===== src/rtl/fetch_unit.sv =====
// fetch_unit: instruction fetch stage in front of a combinational program ROM.
// Reads an opcode byte and an operand byte, assembles them into ir and offers
// the result to the decoder through a valid/ready handshake. A jump from the
// execute stage redirects the PC in any state. The run input gates new fetches.
module fetch_unit #(
    parameter int                ADRS_W   = 8,
    parameter int                DATA_W   = 8,
    parameter logic [ADRS_W-1:0] RESET_PC = '0
) (
    input  logic                  clk,
    input  logic                  rst,
    input  logic                  run,
    output logic [ADRS_W-1:0]     rom_adrs,
    output logic                  rom_rd,
    input  logic [DATA_W-1:0]     rom_dout,
    output logic [2*DATA_W-1:0]   ir,
    output logic [ADRS_W-1:0]     op_pc,
    output logic                  ir_valid,
    input  logic                  ir_ready,
    input  logic                  jmp_en,
    input  logic [ADRS_W-1:0]     jmp_adrs
);

    typedef enum logic [1:0] {
        IDLE  = 2'd0,
        F_OP  = 2'd1,
        F_ARG = 2'd2,
        HOLD  = 2'd3
    } state_t;

    state_t               state_q, state_d;
    logic [ADRS_W-1:0]    pc_q, pc_d;
    logic [2*DATA_W-1:0]  ir_q, ir_d;
    logic [ADRS_W-1:0]    op_pc_q, op_pc_d;
    logic                 ir_valid_q, ir_valid_d;

    // Next-state logic: a jump overrides everything, otherwise walk the fetch sequence.
    always_comb begin
        state_d    = state_q;
        pc_d       = pc_q;
        ir_d       = ir_q;
        op_pc_d    = op_pc_q;
        ir_valid_d = ir_valid_q;

        if (jmp_en) begin
            pc_d       = jmp_adrs;
            ir_valid_d = 1'b0;
            state_d    = run ? F_OP : IDLE;
        end else begin
            case (state_q)
                IDLE: begin
                    if (run) begin
                        state_d = F_OP;
                    end
                end
                F_OP: begin
                    ir_d[2*DATA_W-1:DATA_W] = rom_dout;
                    op_pc_d                 = pc_q;
                    pc_d                    = pc_q + ADRS_W'(1);
                    state_d                 = F_ARG;
                end
                F_ARG: begin
                    ir_d[DATA_W-1:0] = rom_dout;
                    pc_d             = pc_q + ADRS_W'(1);
                    ir_valid_d       = 1'b1;
                    state_d          = HOLD;
                end
                HOLD: begin
                    if (ir_ready) begin
                        ir_valid_d = 1'b0;
                        state_d    = run ? F_OP : IDLE;
                    end
                end
                default: begin
                    state_d = IDLE;
                end
            endcase
        end
    end

    // State and datapath registers; reset takes effect immediately, even mid-fetch.
    always_ff @(posedge clk or posedge rst) begin
        if (rst) begin
            state_q    <= IDLE;
            pc_q       <= RESET_PC;
            ir_q       <= '0;
            op_pc_q    <= '0;
            ir_valid_q <= 1'b0;
        end else begin
            state_q    <= state_d;
            pc_q       <= pc_d;
            ir_q       <= ir_d;
            op_pc_q    <= op_pc_d;
            ir_valid_q <= ir_valid_d;
        end
    end

    assign rom_adrs = pc_q;
    assign rom_rd   = (state_q == F_OP) || (state_q == F_ARG);
    assign ir       = ir_q;
    assign op_pc    = op_pc_q;
    assign ir_valid = ir_valid_q;

endmodule


===== config.mk =====
export PLATFORM = asap7
export DESIGN_NAME = fetch_unit
export DESIGN_NICKNAME = d
export VERILOG_FILES = /design/src/rtl/fetch_unit.sv
export SDC_FILE = /design/constraint.sdc
export NUM_CORES = 1
export LEC_CHECK = 0
export BUFFER_PORTS_ARGS = -buffer_cell BUFx4_ASAP7_75t_R
export CORE_MARGIN = 1
export CORE_UTILIZATION = 47
export CORNER = TC
export CTS_CLUSTER_SIZE = 40
export DETAILED_ROUTE_END_ITERATION = 7
export GPL_ROUTABILITY_DRIVEN = 0
export PLACE_DENSITY = 0.84
export REMOVE_ABC_BUFFERS = 1
export SYNTH_ARGS = -nofsm -noshare
export SYNTH_HDL_FRONTEND = slang
export SYNTH_SLANG_ARGS = --single-unit

===== constraint.sdc =====
# times in ps, capacitances in fF
create_clock -name clk -period 240 [get_ports clk]
set_clock_uncertainty 5 [all_clocks]
set_input_delay 12 -clock clk [delete_from_list [all_inputs] [get_ports clk]]
set_output_delay 12 -clock clk [all_outputs]
set_load 10 [all_outputs]

Word-level counts from Yosys, hierarchy flattened
Index checks and enable logic that the tools add are counted.

$add $sub $neg: 1. Eq/ne operators: 5. Bitwise logic cells: 1. Reduce and logical (&&, ||, !) cells: 9. Multiplexer cells: 10.

Operators with widths (number): $mux W8 (2); $add A8 B1 Y8 const B (1); $pmux W2 S4 (1); $reduce_and A2 Y1 (4); $mux W2 (3); $ne A3 B3 Y1 const B (2); $eq A2 B2 Y1 const B (2); $mux W1 (3); $reduce_bool A3 Y1 (1); $eq A2 B1 Y1 const B (1); $logic_not A2 Y1 (1); $pmux W1 S2 (1); $reduce_bool A2 Y1 (1); $reduce_or A2 Y1 (1); $logic_or A1 B1 Y1 (1); $not A1 Y1 (1).

Input port bits: 21. Register bits after elaboration: 35. Logic and storage cells: 32. Output and inout bits: 34.

Longest topological paths before layout
Gate-level depths: netlist of run 1.

Depth in word-level cells: 4. Depth in mapped cells: 6. Depth with buffers taken out: 4.

Worst setup path before layout of run 1
No wires, ideal clock.

Path type: register to register. From: register state_q[1]. To: register pc_q[4] (netlist: rom_adrs[4]). Data arrival time: 232.1 ps. Path buffers: 0. Setup time: 8.4 ps. Required time: 226.6 ps. Clock period less this slack: 245.5 ps. Cell stages (with the launch flop): 5. Setup slack: -5.5 ps. Cells stage by stage: DFFASRHQNx1 XNOR2x2 OR5x1 XNOR2x1 AO21x2.

Longest elaborated chain between the ends: 3. Elaborated cells between the ends (all ways): 4. Classes of those cells: eq/ne (2); reduce/logical (2).

Ends and longest elaborated chain: start: declaration (RTL line 31) `state_t state_q, state_d;`; start signal: assignment (RTL line 90) `state_q <= state_d;`; $eq A2 B1 Y1 / $eq A2 B2 Y1 (equally long branches) (RTL line 50) `case (state_q)`; $reduce_or A2 Y1 (no source line) *; $reduce_bool A2 Y1 (no source line) *; end signal: assignment (RTL line 91) `pc_q <= pc_d;`; end: declaration (RTL line 32) `logic [ADRS_W-1:0] pc_q, pc_d;`.

Mark *: on every way between the ends. The rest lies on a longest branch, timed or not. A chain may end at the register's enable or synchronous reset.

Final worst setup path of run 1
From: register state_q[0]. To: register pc_q[5] (netlist: rom_adrs[5]).

Same word-level chain as after synthesis.

==> impl_metrics.ini, run 1 <==
[yosys]
synth_area_um2 = 24.9
synth_simple_gate_area_share_pct = 15.9
post_synth_num_cell_types = 22
synth-xor-area-share_pct = 4.75
yosys_warnings = 1
netlist_instances = 174
synth.ff_latch_count = 35
synth.avg_cell_area_um2 = 0.143
combinational_family_with_the_most_area_after_synthesis = compound AO/OA/AOI/OAI gates
synth_compound_area_share_pct = 16.1
adder_cell_share_of_the_synthesized_area_pct = 0
seq_area_frac_synth_pct = 53.3

[die]
dieHeight_um = 9.27
core-area_um2 = 50.8
placementRows = 26
design.portCount = 55
design.die.area_um2 = 86.0
dieWidth_um = 9.27
initial_utilization_pct = 49.0

[route]
drt-initial-drc-count = 43
routed-wl-m3_um = 276
top_layer = M5
wl_m4_um = 47
vias_per_cell = 5.39
num_vias = 1950
drc = 0
drt-m2-wl_um = 162
wire_per_inst_um = 1.42
drt_first_pass_iters = 2
ant_nets = 0
routed_wirelength_um = 515

[setup_path]
crit_family = flip-flops
setup.worst_path.start_class = flip-flop
required_ps = 284
worst_path_max_stage_delay_ps = 66
r2r_slack_ps = 0.6
worst_path_buf_inv = 2
worstPathCellList = XNOR2x2 > BUFx3 > OR3x1 > AND3x1 > AO21x1 > BUFx2
cpMaxStageDelayCell = DFFASRHQNx1
timing.critical_path.fanout_max = 5
setup.worst_path.class = reg2reg
cp.arrival_ps = 284
worstSetupEndpointType = flip-flop

[placement]
buffer_ports.inserted = 54
dpl_worst_slack_ps = 10.3
place_hpwl_um = 358

[sta]
worst_slew_margin_rel_pct = 66.7
setup_repair_after_global_routing_missed_its_margin = true
hold_viol = 0
tightestPinTransition_ps = 106
finalSetupViolations = 0
fmax_mhz = 4180
finalCriticalPeriod_ps = 239
worst_setup_slack_after_layout_ps = 0.637
timing.final.max_slew_violations = 0
period_utilization_pct = 99.7

[final_layout]
drive_above_1_share_pct = 51.3
nNetsFinal = 331
syn2layout_area_growth_pct = 50.6
antennaDiodeCount = 0

[clock_network]
clk_path_buf_depth = 2
cts_buffers = 5
ctsHtreeMaxLevel = 2
clkTransAtPathRegs_ps = 29
cts_tree = built
cts_sinks = 35
clk_latency_worst_skew_pair_ps = 50
cts_root_buf = BUFx2

[power_and_ir_drop]
worst_ir_drop_vdd_mv = 4.32
powerDensity_nw_per_um2 = 21400
total_leakage_power_nw = 28.0
total_power_w = 0.000803

[global_route]
grt_start_max_net_pins = 36
grt.total_usage_pct = 7.57
global_route_wire_length_before_repair_um = 835
first_global_vias = 1901
grt_overflow_total = 0

[outcome]
outcome = complete, no violations

[flow_run]
max_cap_violations = 0

[hold_path]
worst_hold_path_type = in2reg
sequential cells by signal (all words and copies together) (netlist names):
signal	count
ir	16
op_pc	8
rom_adrs	8
state_q	2
ir_valid	1
timing repair:
| action | 4_1_cts | 5_1_grt |
|---|---|---|
| hold endpoints to repair | 62 | 0 |
| resized for setup | 0 | 1 |
| setup buffers | 1 | 4 |
| endpoints found under the setup margin | 1 | 6 |
| hold buffers | 33 | 0 |
| pin swaps | 0 | 3 |
worst paths after layout:
path	cells past startpoint	from	to
worst max-delay path	6	state_q[0]	rom_adrs[5]
worst min-delay path	4	run	state_q[0]
worst max register to register	6	state_q[0]	rom_adrs[5]
worst min register to register	2	rom_adrs[7]	op_pc[7]
max in group asynchronous	4	rst	rom_adrs[2]
min in group asynchronous	4	rst	ir[2]
per-stage QoR:
step / instances / util (%) / instance area [um2] / hold slack (ps) / setup TNS [ps]
floorplan: 199 / - / 25.6 / 3.92 / -390
global placement: 317 / 66.4 / 33.7 / 38.7 / 0
detailed placement: 317 / 66.4 / 33.7 / 38.7 / 0
CTS: 358 / 72.8 / 37.0 / 7.96 / 0
global route: 362 / 73.8 / 37.5 / 8.51 / -3.99
finish: 362 / 73.8 / 37.5 / 9.60 / 0
Yosys cell counts, drive strengths merged:
| master | count | area, um2 |
|---|---|---|
| NOR2 | 1 | 0.0875 |
| DFFASRHQN | 35 | 13.3 |
| AND3 | 3 | 0.262 |
| TIEHI | 1 | 0.0437 |
| OA211 | 1 | 0.117 |
| OR2 | 8 | 0.700 |
| OR4 | 2 | 0.219 |
| OA21 | 27 | 2.76 |
| OAI21 | 2 | 0.233 |
| NAND2 | 18 | 1.57 |
| INV | 38 | 1.66 |
| OR5 | 2 | 0.233 |
| BUF | 9 | 0.758 |
| OR3 | 4 | 0.350 |
| XNOR2 | 7 | 1.18 |
| AND2 | 6 | 0.525 |
| AO21 | 10 | 0.904 |
report_power, final:
part           leakage, nW  switching, W  internal, W
combinational         20.7      0.000274     0.000176
sequential            6.40     0.0000235     0.000223
clock                0.887     0.0000535    0.0000525
total                 28.0      0.000351     0.000452
worst register-to-register path: stages (launching register included):
cell and delay [ps]:
DFFASRHQNx1 66, XNOR2x2 48, BUFx3 24, OR3x1 36, AND3x1 21, AO21x1 21, BUFx2 18
routing by layer:
layer  vias up  GRT usage, %
M3         125          16.6
M5           0          3.21
M2        1024          14.1
M6           0             0
M4          40          2.88
M1         761             -
M7           -             0
cell families after synthesis:
group	count (synthesis)
AO/OA/AOI/OAI	40
XOR/XNOR	7
buffers and inverters	47
flip-flops	35
other	1
AND/OR/NAND/NOR	44
layout by cell type (no fill, tap or decap), types with 6 or more instances in the layout:
cell type,instances
BUFx3,13
BUFx4,54
DFFASRHQNx1,35
INVx1,38
BUFx2,38
OA21x2,27
AO21x1,8
AND2x2,6
OR2x2,8
NAND2x1,18
TIEHIx1,35
area by class of cell:
cell class                      instances  area (um2)
Tie cell                               35        1.53
Fill cell                             245        13.3
Tap cell                               52        1.52
Sequential cell                        35        13.3
Clock buffer                            7       0.744
Multi-Input combinational cell         91        9.14
Inverter                               38        1.66
Timing Repair Buffer                  104        9.61
No activity file was read; power rests on OpenSTA's default activity.
==> run 2: changes to the inputs <==
CORE_ASPECT_RATIO = 0.9   (was default)
==> run 2 against run 1 <==
Against the previous run:
- clock-buffer cell count is 1 lower
- worst setup slack better by 4.6 ps
- die area hardly changed
- sequential share of layout area is 0.17 points higher
- sequential power hardly changed
- cell count is 0.55% lower
- critical endpoint is now op_pc[4]
==> impl_metrics.ini, run 2 (synthesized netlist as in run 1, its figures left out) <==
[route]
drt_first_pass_iters = 3
wl_m4_um = 40
wire_per_inst_um = 1.39
drc = 0
vias_per_cell = 5.38
drt-m2-wl_um = 167
routed_wirelength_um = 502
drt-initial-drc-count = 24
routed-wl-m3_um = 262
num_vias = 1937
ant_nets = 0

[sta]
setup_repair_after_global_routing_missed_its_margin = false
tightestPinTransition_ps = 102
finalSetupViolations = 0
timing.final.max_slew_violations = 0
hold_viol = 0
sum_of_negative_setup_slack_ps = 0
worst_slew_margin_rel_pct = 68.0
period_utilization_pct = 97.8
fmax_mhz = 4260
finalHoldWorstSlack_ps = 3.84
finalCriticalPeriod_ps = 235

[outcome]
outcome = complete, no violations

[power_and_ir_drop]
switching_share_pct = 44.9
total_leakage_power_nw = 27.8
powerDensity_nw_per_um2 = 21400
p_int_w = 0.000440
worst_ir_drop_vdd_mv = 4.13
sequentialPowerShare_pct = 30.8
clock_network_fraction_of_design_power_pct = 13.2
power.switching_w = 0.000359
gate_power_share_pct = 56.0

[die]
dieHeight_um = 8.90
design.die.area_um2 = 86.1
dieWidth_um = 9.67
design.portCount = 55
initial_utilization_pct = 48.4
core-area_um2 = 51.4
placementRows = 25

[clock_network]
cts_buffers = 5
clk_path_buf_depth = 2
clk_latency_worst_skew_pair_ps = 53
ctsHtreeMaxLevel = 2
clkTransAtPathRegs_ps = 37
cts_sinks = 35
cts_root_buf = BUFx2
cts_tree = built

[setup_path]
crit-reg2reg-capture = op_pc[4]
worstPathCellList = BUFx3 > INVx1 > AND3x1 > BUFx5 > OA21x2
timing.reg2reg.worst_path_depth = 5
r2r_slack_ps = 5
worstSetupEndpointType = flip-flop
crit_family = buffers and inverters
worst_path_buf_inv = 3
rr_startpoint = state_q[0]
worst_path_max_stage_delay_ps = 69
cp.arrival_ps = 266
required_ps = 272
setup.worst_path.class = reg2reg
timing.critical_path.fanout_max = 16
setup.worst_path.start_class = flip-flop
cpMaxStageDelayCell = DFFASRHQNx1

[final_layout]
drive_above_1_share_pct = 51.3
antennaDiodeCount = 0
syn2layout_area_growth_pct = 49.9
nNetsFinal = 330
most-common-layout-cells = 54 x BUFx4, 38 x INVx1, 38 x BUFx2
final_common_cell = BUFx4
postLayoutCoreUtil_pct = 72.6
largest_reg_flops = 16

[global_route]
grt_start_max_net_pins = 36
grt_overflow_total = 0
global_route_wire_length_before_repair_um = 832
first_global_vias = 1920
grt.total_usage_pct = 7.70

[flow_run]
max_cap_violations = 0

[placement]
place_hpwl_um = 361
buffer_ports.inserted = 54

[hold_path]
holdCritStartpoint = jmp_en
worstHoldEndpoint = rom_adrs[5]
worst_hold_path_type = in2reg
cells_on_worst_hold_path = 3
run 2: changes by cell type in the layout (fill, tap and decap cells not counted):
cell / previous run / this run
BUFx3: 13 / 12
BUFx5: 0 / 1
BUFx6f: 3 / 2
BUFx8: 1 / 0
INVx4: 0 / 2
run 2: layout make-up:
cell class / instances / area (um2)
clock inverter: 2 / 0.175
tap: 50 / 1.46
inverter: 38 / 1.66
multi-input combinational: 91 / 9.14
tie: 35 / 1.53
clock buffer: 6 / 0.569
sequential: 35 / 13.3
fill: 265 / 14.1
timing repair buffer: 103 / 9.49
run 2: through the flow:
stage          cells  total power (W)  instance area, um2  setup WS, ps
2_1_floorplan    199         0.000559                25.6         -23.8
3_3_place_gp     315         0.000677                33.6          12.5
3_5_place_dp     315         0.000680                33.6          8.93
4_1_cts          359         0.000798                37.1          3.02
5_1_grt          360         0.000821                37.3         0.239
6_report         360         0.000799                37.3          5.20
run 2: layer usage:
| layer | vias up | track usage, % | share of wire [%] |
|---|---|---|---|
| M1 | 759 | - | - |
| M2 | 1028 | 15.5 | 33 |
| M3 | 108 | 16.0 | 52 |
| M4 | 42 | 3.00 | 8.0 |
| M5 | 0 | 2.94 | 6.2 |
| M6 | 0 | 0 | 0 |
| M7 | - | 0 | 0 |
run 2: worst max path at each step:
stage               start           to  cells after the start
2_1_floorplan  state_q[0]       ir[10]                      3
3_3_place_gp   state_q[0]  rom_adrs[4]                      4
3_5_place_dp   state_q[0]  rom_adrs[4]                      4
4_1_cts        state_q[0]     op_pc[0]                      5
5_1_grt        state_q[1]       rom_rd                      3
6_report       state_q[0]     op_pc[4]                      5
run 2: power by group through the flow:
stage | Sequential [W] | Combinational [W] | Clock [W]
global placement | 0.000251 | 0.000426 | 0
floorplan | 0.000254 | 0.000305 | 0
CTS | 0.000246 | 0.000447 | 0.000106
global route | 0.000248 | 0.000461 | 0.000112
finish | 0.000246 | 0.000448 | 0.000105
detailed placement | 0.000252 | 0.000429 | 0
run 2: what timing repair did:
| item | in CTS | in global routing |
|---|---|---|
| setup buffers | 3 | 1 |
| hold buffers | 33 | 0 |
| pin swaps | 1 | 1 |
| gates cloned | 0 | 0 |
| resized for setup | 0 | 3 |
| endpoints found under the setup margin | 1 | 16 |
| endpoints found under the hold margin | 62 | 0 |
run 2: worst reg2reg max path, delay by kind of cell, from the launching register on:
kind / cells / stage delay, ps
AOI/OAI and AO/OA: 1 / 33
buffers and inverters: 3 / 78
DFF: 1 / 69
and+or+nand+nor: 1 / 32
==> run 3: changes to the inputs <==
CELL_PAD_IN_SITES_DETAIL_PLACEMENT = 1   (was default)
CELL_PAD_IN_SITES_GLOBAL_PLACEMENT = 1   (was default)
CORE_UTILIZATION = 38   (was 47)
CTS_BUF_LIST = BUFx2_ASAP7_75t_R   (was default)
GPL_TIMING_DRIVEN = 0   (was default)
PLACE_DENSITY = 0.86   (was 0.84)
==> run 3 against run 2 <==
Against the previous run:
- sequential power is essentially flat
- die area grew 18%
- maximum frequency shrank 0.76%
- global-route usage shrank 0.84 points
- register-to-register slack lost 2 ps
- utilization shrank 13 points
- combinational power grew 1%
- total power shrank 1.7%
- sequential share of layout area shrank 0.66 points
- clock-buffer cell count shrank 1
- worst hold slack lost 0.60 ps
- cell count grew 2.8%
- highest routed layer unchanged
==> impl_metrics.ini, run 3 (synthesized netlist as in run 1, its figures left out) <==
[clock_network]
cts_root_buf = BUFx2
cts_tree = built
clk_path_buf_depth = 2
ctsHtreeMaxLevel = 2
clk_latency_worst_skew_pair_ps = 52
cts_buffers = 5
cts_sinks = 35
clkTransAtPathRegs_ps = 34

[final_layout]
final_common_cell = BUFx4
most-common-layout-cells = 53 x BUFx4, 40 x BUFx2, 38 x INVx1
syn2layout_area_growth_pct = 52.8
layout.area.seq_um2 = 13.3
largest_reg_flops = 16
nNetsFinal = 334
multi_input_comb_area_um2 = 9.46
final_area_um2 = 38.0
num-fill-cells = 513
antennaDiodeCount = 0
drive_above_1_share_pct = 52.5

[die]
initial_utilization_pct = 38.8
core-area_um2 = 64.1
placementRows = 28
design.portCount = 55
dieWidth_um = 10.5
design.die.area_um2 = 102
dieHeight_um = 9.68

[power_and_ir_drop]
worst_ir_drop_vdd_mv = 4.11
sequentialPowerShare_pct = 31.5
switching_share_pct = 45.7
p_int_w = 0.000426
power.switching_w = 0.000359
clock_network_fraction_of_design_power_pct = 10.9
total_leakage_power_nw = 28.4
gate_power_share_pct = 57.7
powerDensity_nw_per_um2 = 20700

[setup_path]
setup.worst_path.class = reg2reg
worstSetupEndpointType = flip-flop
cp.arrival_ps = 267
required_ps = 271
setup.worst_path.start_class = flip-flop
timing.critical_path.fanout_max = 4

[route]
num_vias = 1961
vias_per_cell = 5.30
drt_first_pass_iters = 2
drc = 0
wire_per_inst_um = 1.51
routed_wirelength_um = 558
drt-initial-drc-count = 54
ant_nets = 0

[sta]
tightestPinTransition_ps = 80.5
period_utilization_pct = 98.6
timing.final.max_slew_violations = 0
worst_slew_margin_rel_pct = 74.8
sum_of_negative_setup_slack_ps = 0
finalHoldWorstSlack_ps = 3.24
fmax_mhz = 4230
finalCriticalPeriod_ps = 237
finalSetupViolations = 0
hold_viol = 0

[hold_path]
worst_hold_path_type = in2async

[outcome]
outcome = complete, no violations

[global_route]
grt_overflow_total = 0
grt_start_max_net_pins = 36
grt.total_usage_pct = 6.86
global_route_wire_length_before_repair_um = 882
first_global_vias = 1960

[placement]
place_hpwl_um = 363
placedInstanceArea_um2 = 32.7
buffer_ports.inserted = 54

[flow_run]
max_cap_violations = 0
run 3: cell types whose count changed in the layout (fill, tap and decap cells not counted), moves of 2 or more:
cell / previous run / this run
BUFx2: 38 / 40
BUFx6f: 2 / 4
INVx2: 0 / 2
INVx4: 2 / 0
OR3x1: 4 / 2
OR3x2: 0 / 2
run 3: area by class of cell:
type                            instances  area share, %
Clock buffer                            5          0.959
Clock inverter                          3          0.499
Inverter                               38           4.37
Multi-Input combinational cell         92           24.9
Sequential cell                        35           34.9
Tap cell                               56           4.30
Tie cell                               35           4.03
Timing Repair Buffer                  106           26.0
run 3: power by group through the flow:
stage          registers (W)  clock network (W)  logic (W)
2_1_floorplan       0.000254                  0   0.000305
3_3_place_gp        0.000257                  0   0.000410
3_5_place_dp        0.000258                  0   0.000412
4_1_cts             0.000248          0.0000866   0.000445
5_1_grt             0.000250          0.0000908   0.000467
6_report            0.000247          0.0000853   0.000453
run 3: timing repair:
| action | 4_1_cts | 5_1_grt |
|---|---|---|
| hold buffers | 33 | 2 |
| pin swaps | 1 | 4 |
| cloned | 1 | 0 |
| endpoints found under the hold margin | 27 | 6 |
| setup endpoints to repair | 31 | 15 |
| resized for setup | 5 | 1 |
| setup buffers | 9 | 6 |
run 3: final timing paths:
kind                        startpoint  slack (ps)  cells after the start     endpoint
max                         state_q[0]           3                      6  rom_adrs[5]
min                                rst           3                      4   state_q[1]
max reg2reg                 state_q[0]           3                      6  rom_adrs[5]
min reg2reg                rom_adrs[7]          59                      2     op_pc[7]
max in group asynchronous          rst         131                      6     op_pc[7]
min in group clk                jmp_en           7                      3  rom_adrs[5]
run 3: worst max-delay path: stages, from the launching register on:
cell	delay [ps]
DFFASRHQNx1	78
BUFx3	30
XNOR2x1	28
BUFx3	24
OAI21x1	11
AND3x1	26
AO21x1	17
run 3: metal layers:
layer / vias up / track usage [%] / wire [um]
M2: 1055 / 13.4 / 198
M6: 0 / 0 / 0
M3: 89 / 15.1 / 289
M1: 769 / - / -
M7: - / 0 / 0
M4: 48 / 1.70 / 33
M5: 0 / 3.12 / 37
run 3: metrics by stage:
step | util, % | instances | setup slack [ps] | power (W)
floorplan | - | 199 | -23.8 | 0.000559
global placement | 51.1 | 309 | -53.6 | 0.000668
detailed placement | 51.1 | 309 | -57.3 | 0.000671
CTS | 57.6 | 360 | -2.60 | 0.000779
global route | 59.3 | 370 | -1.87 | 0.000808
finish | 59.3 | 370 | 3.40 | 0.000786
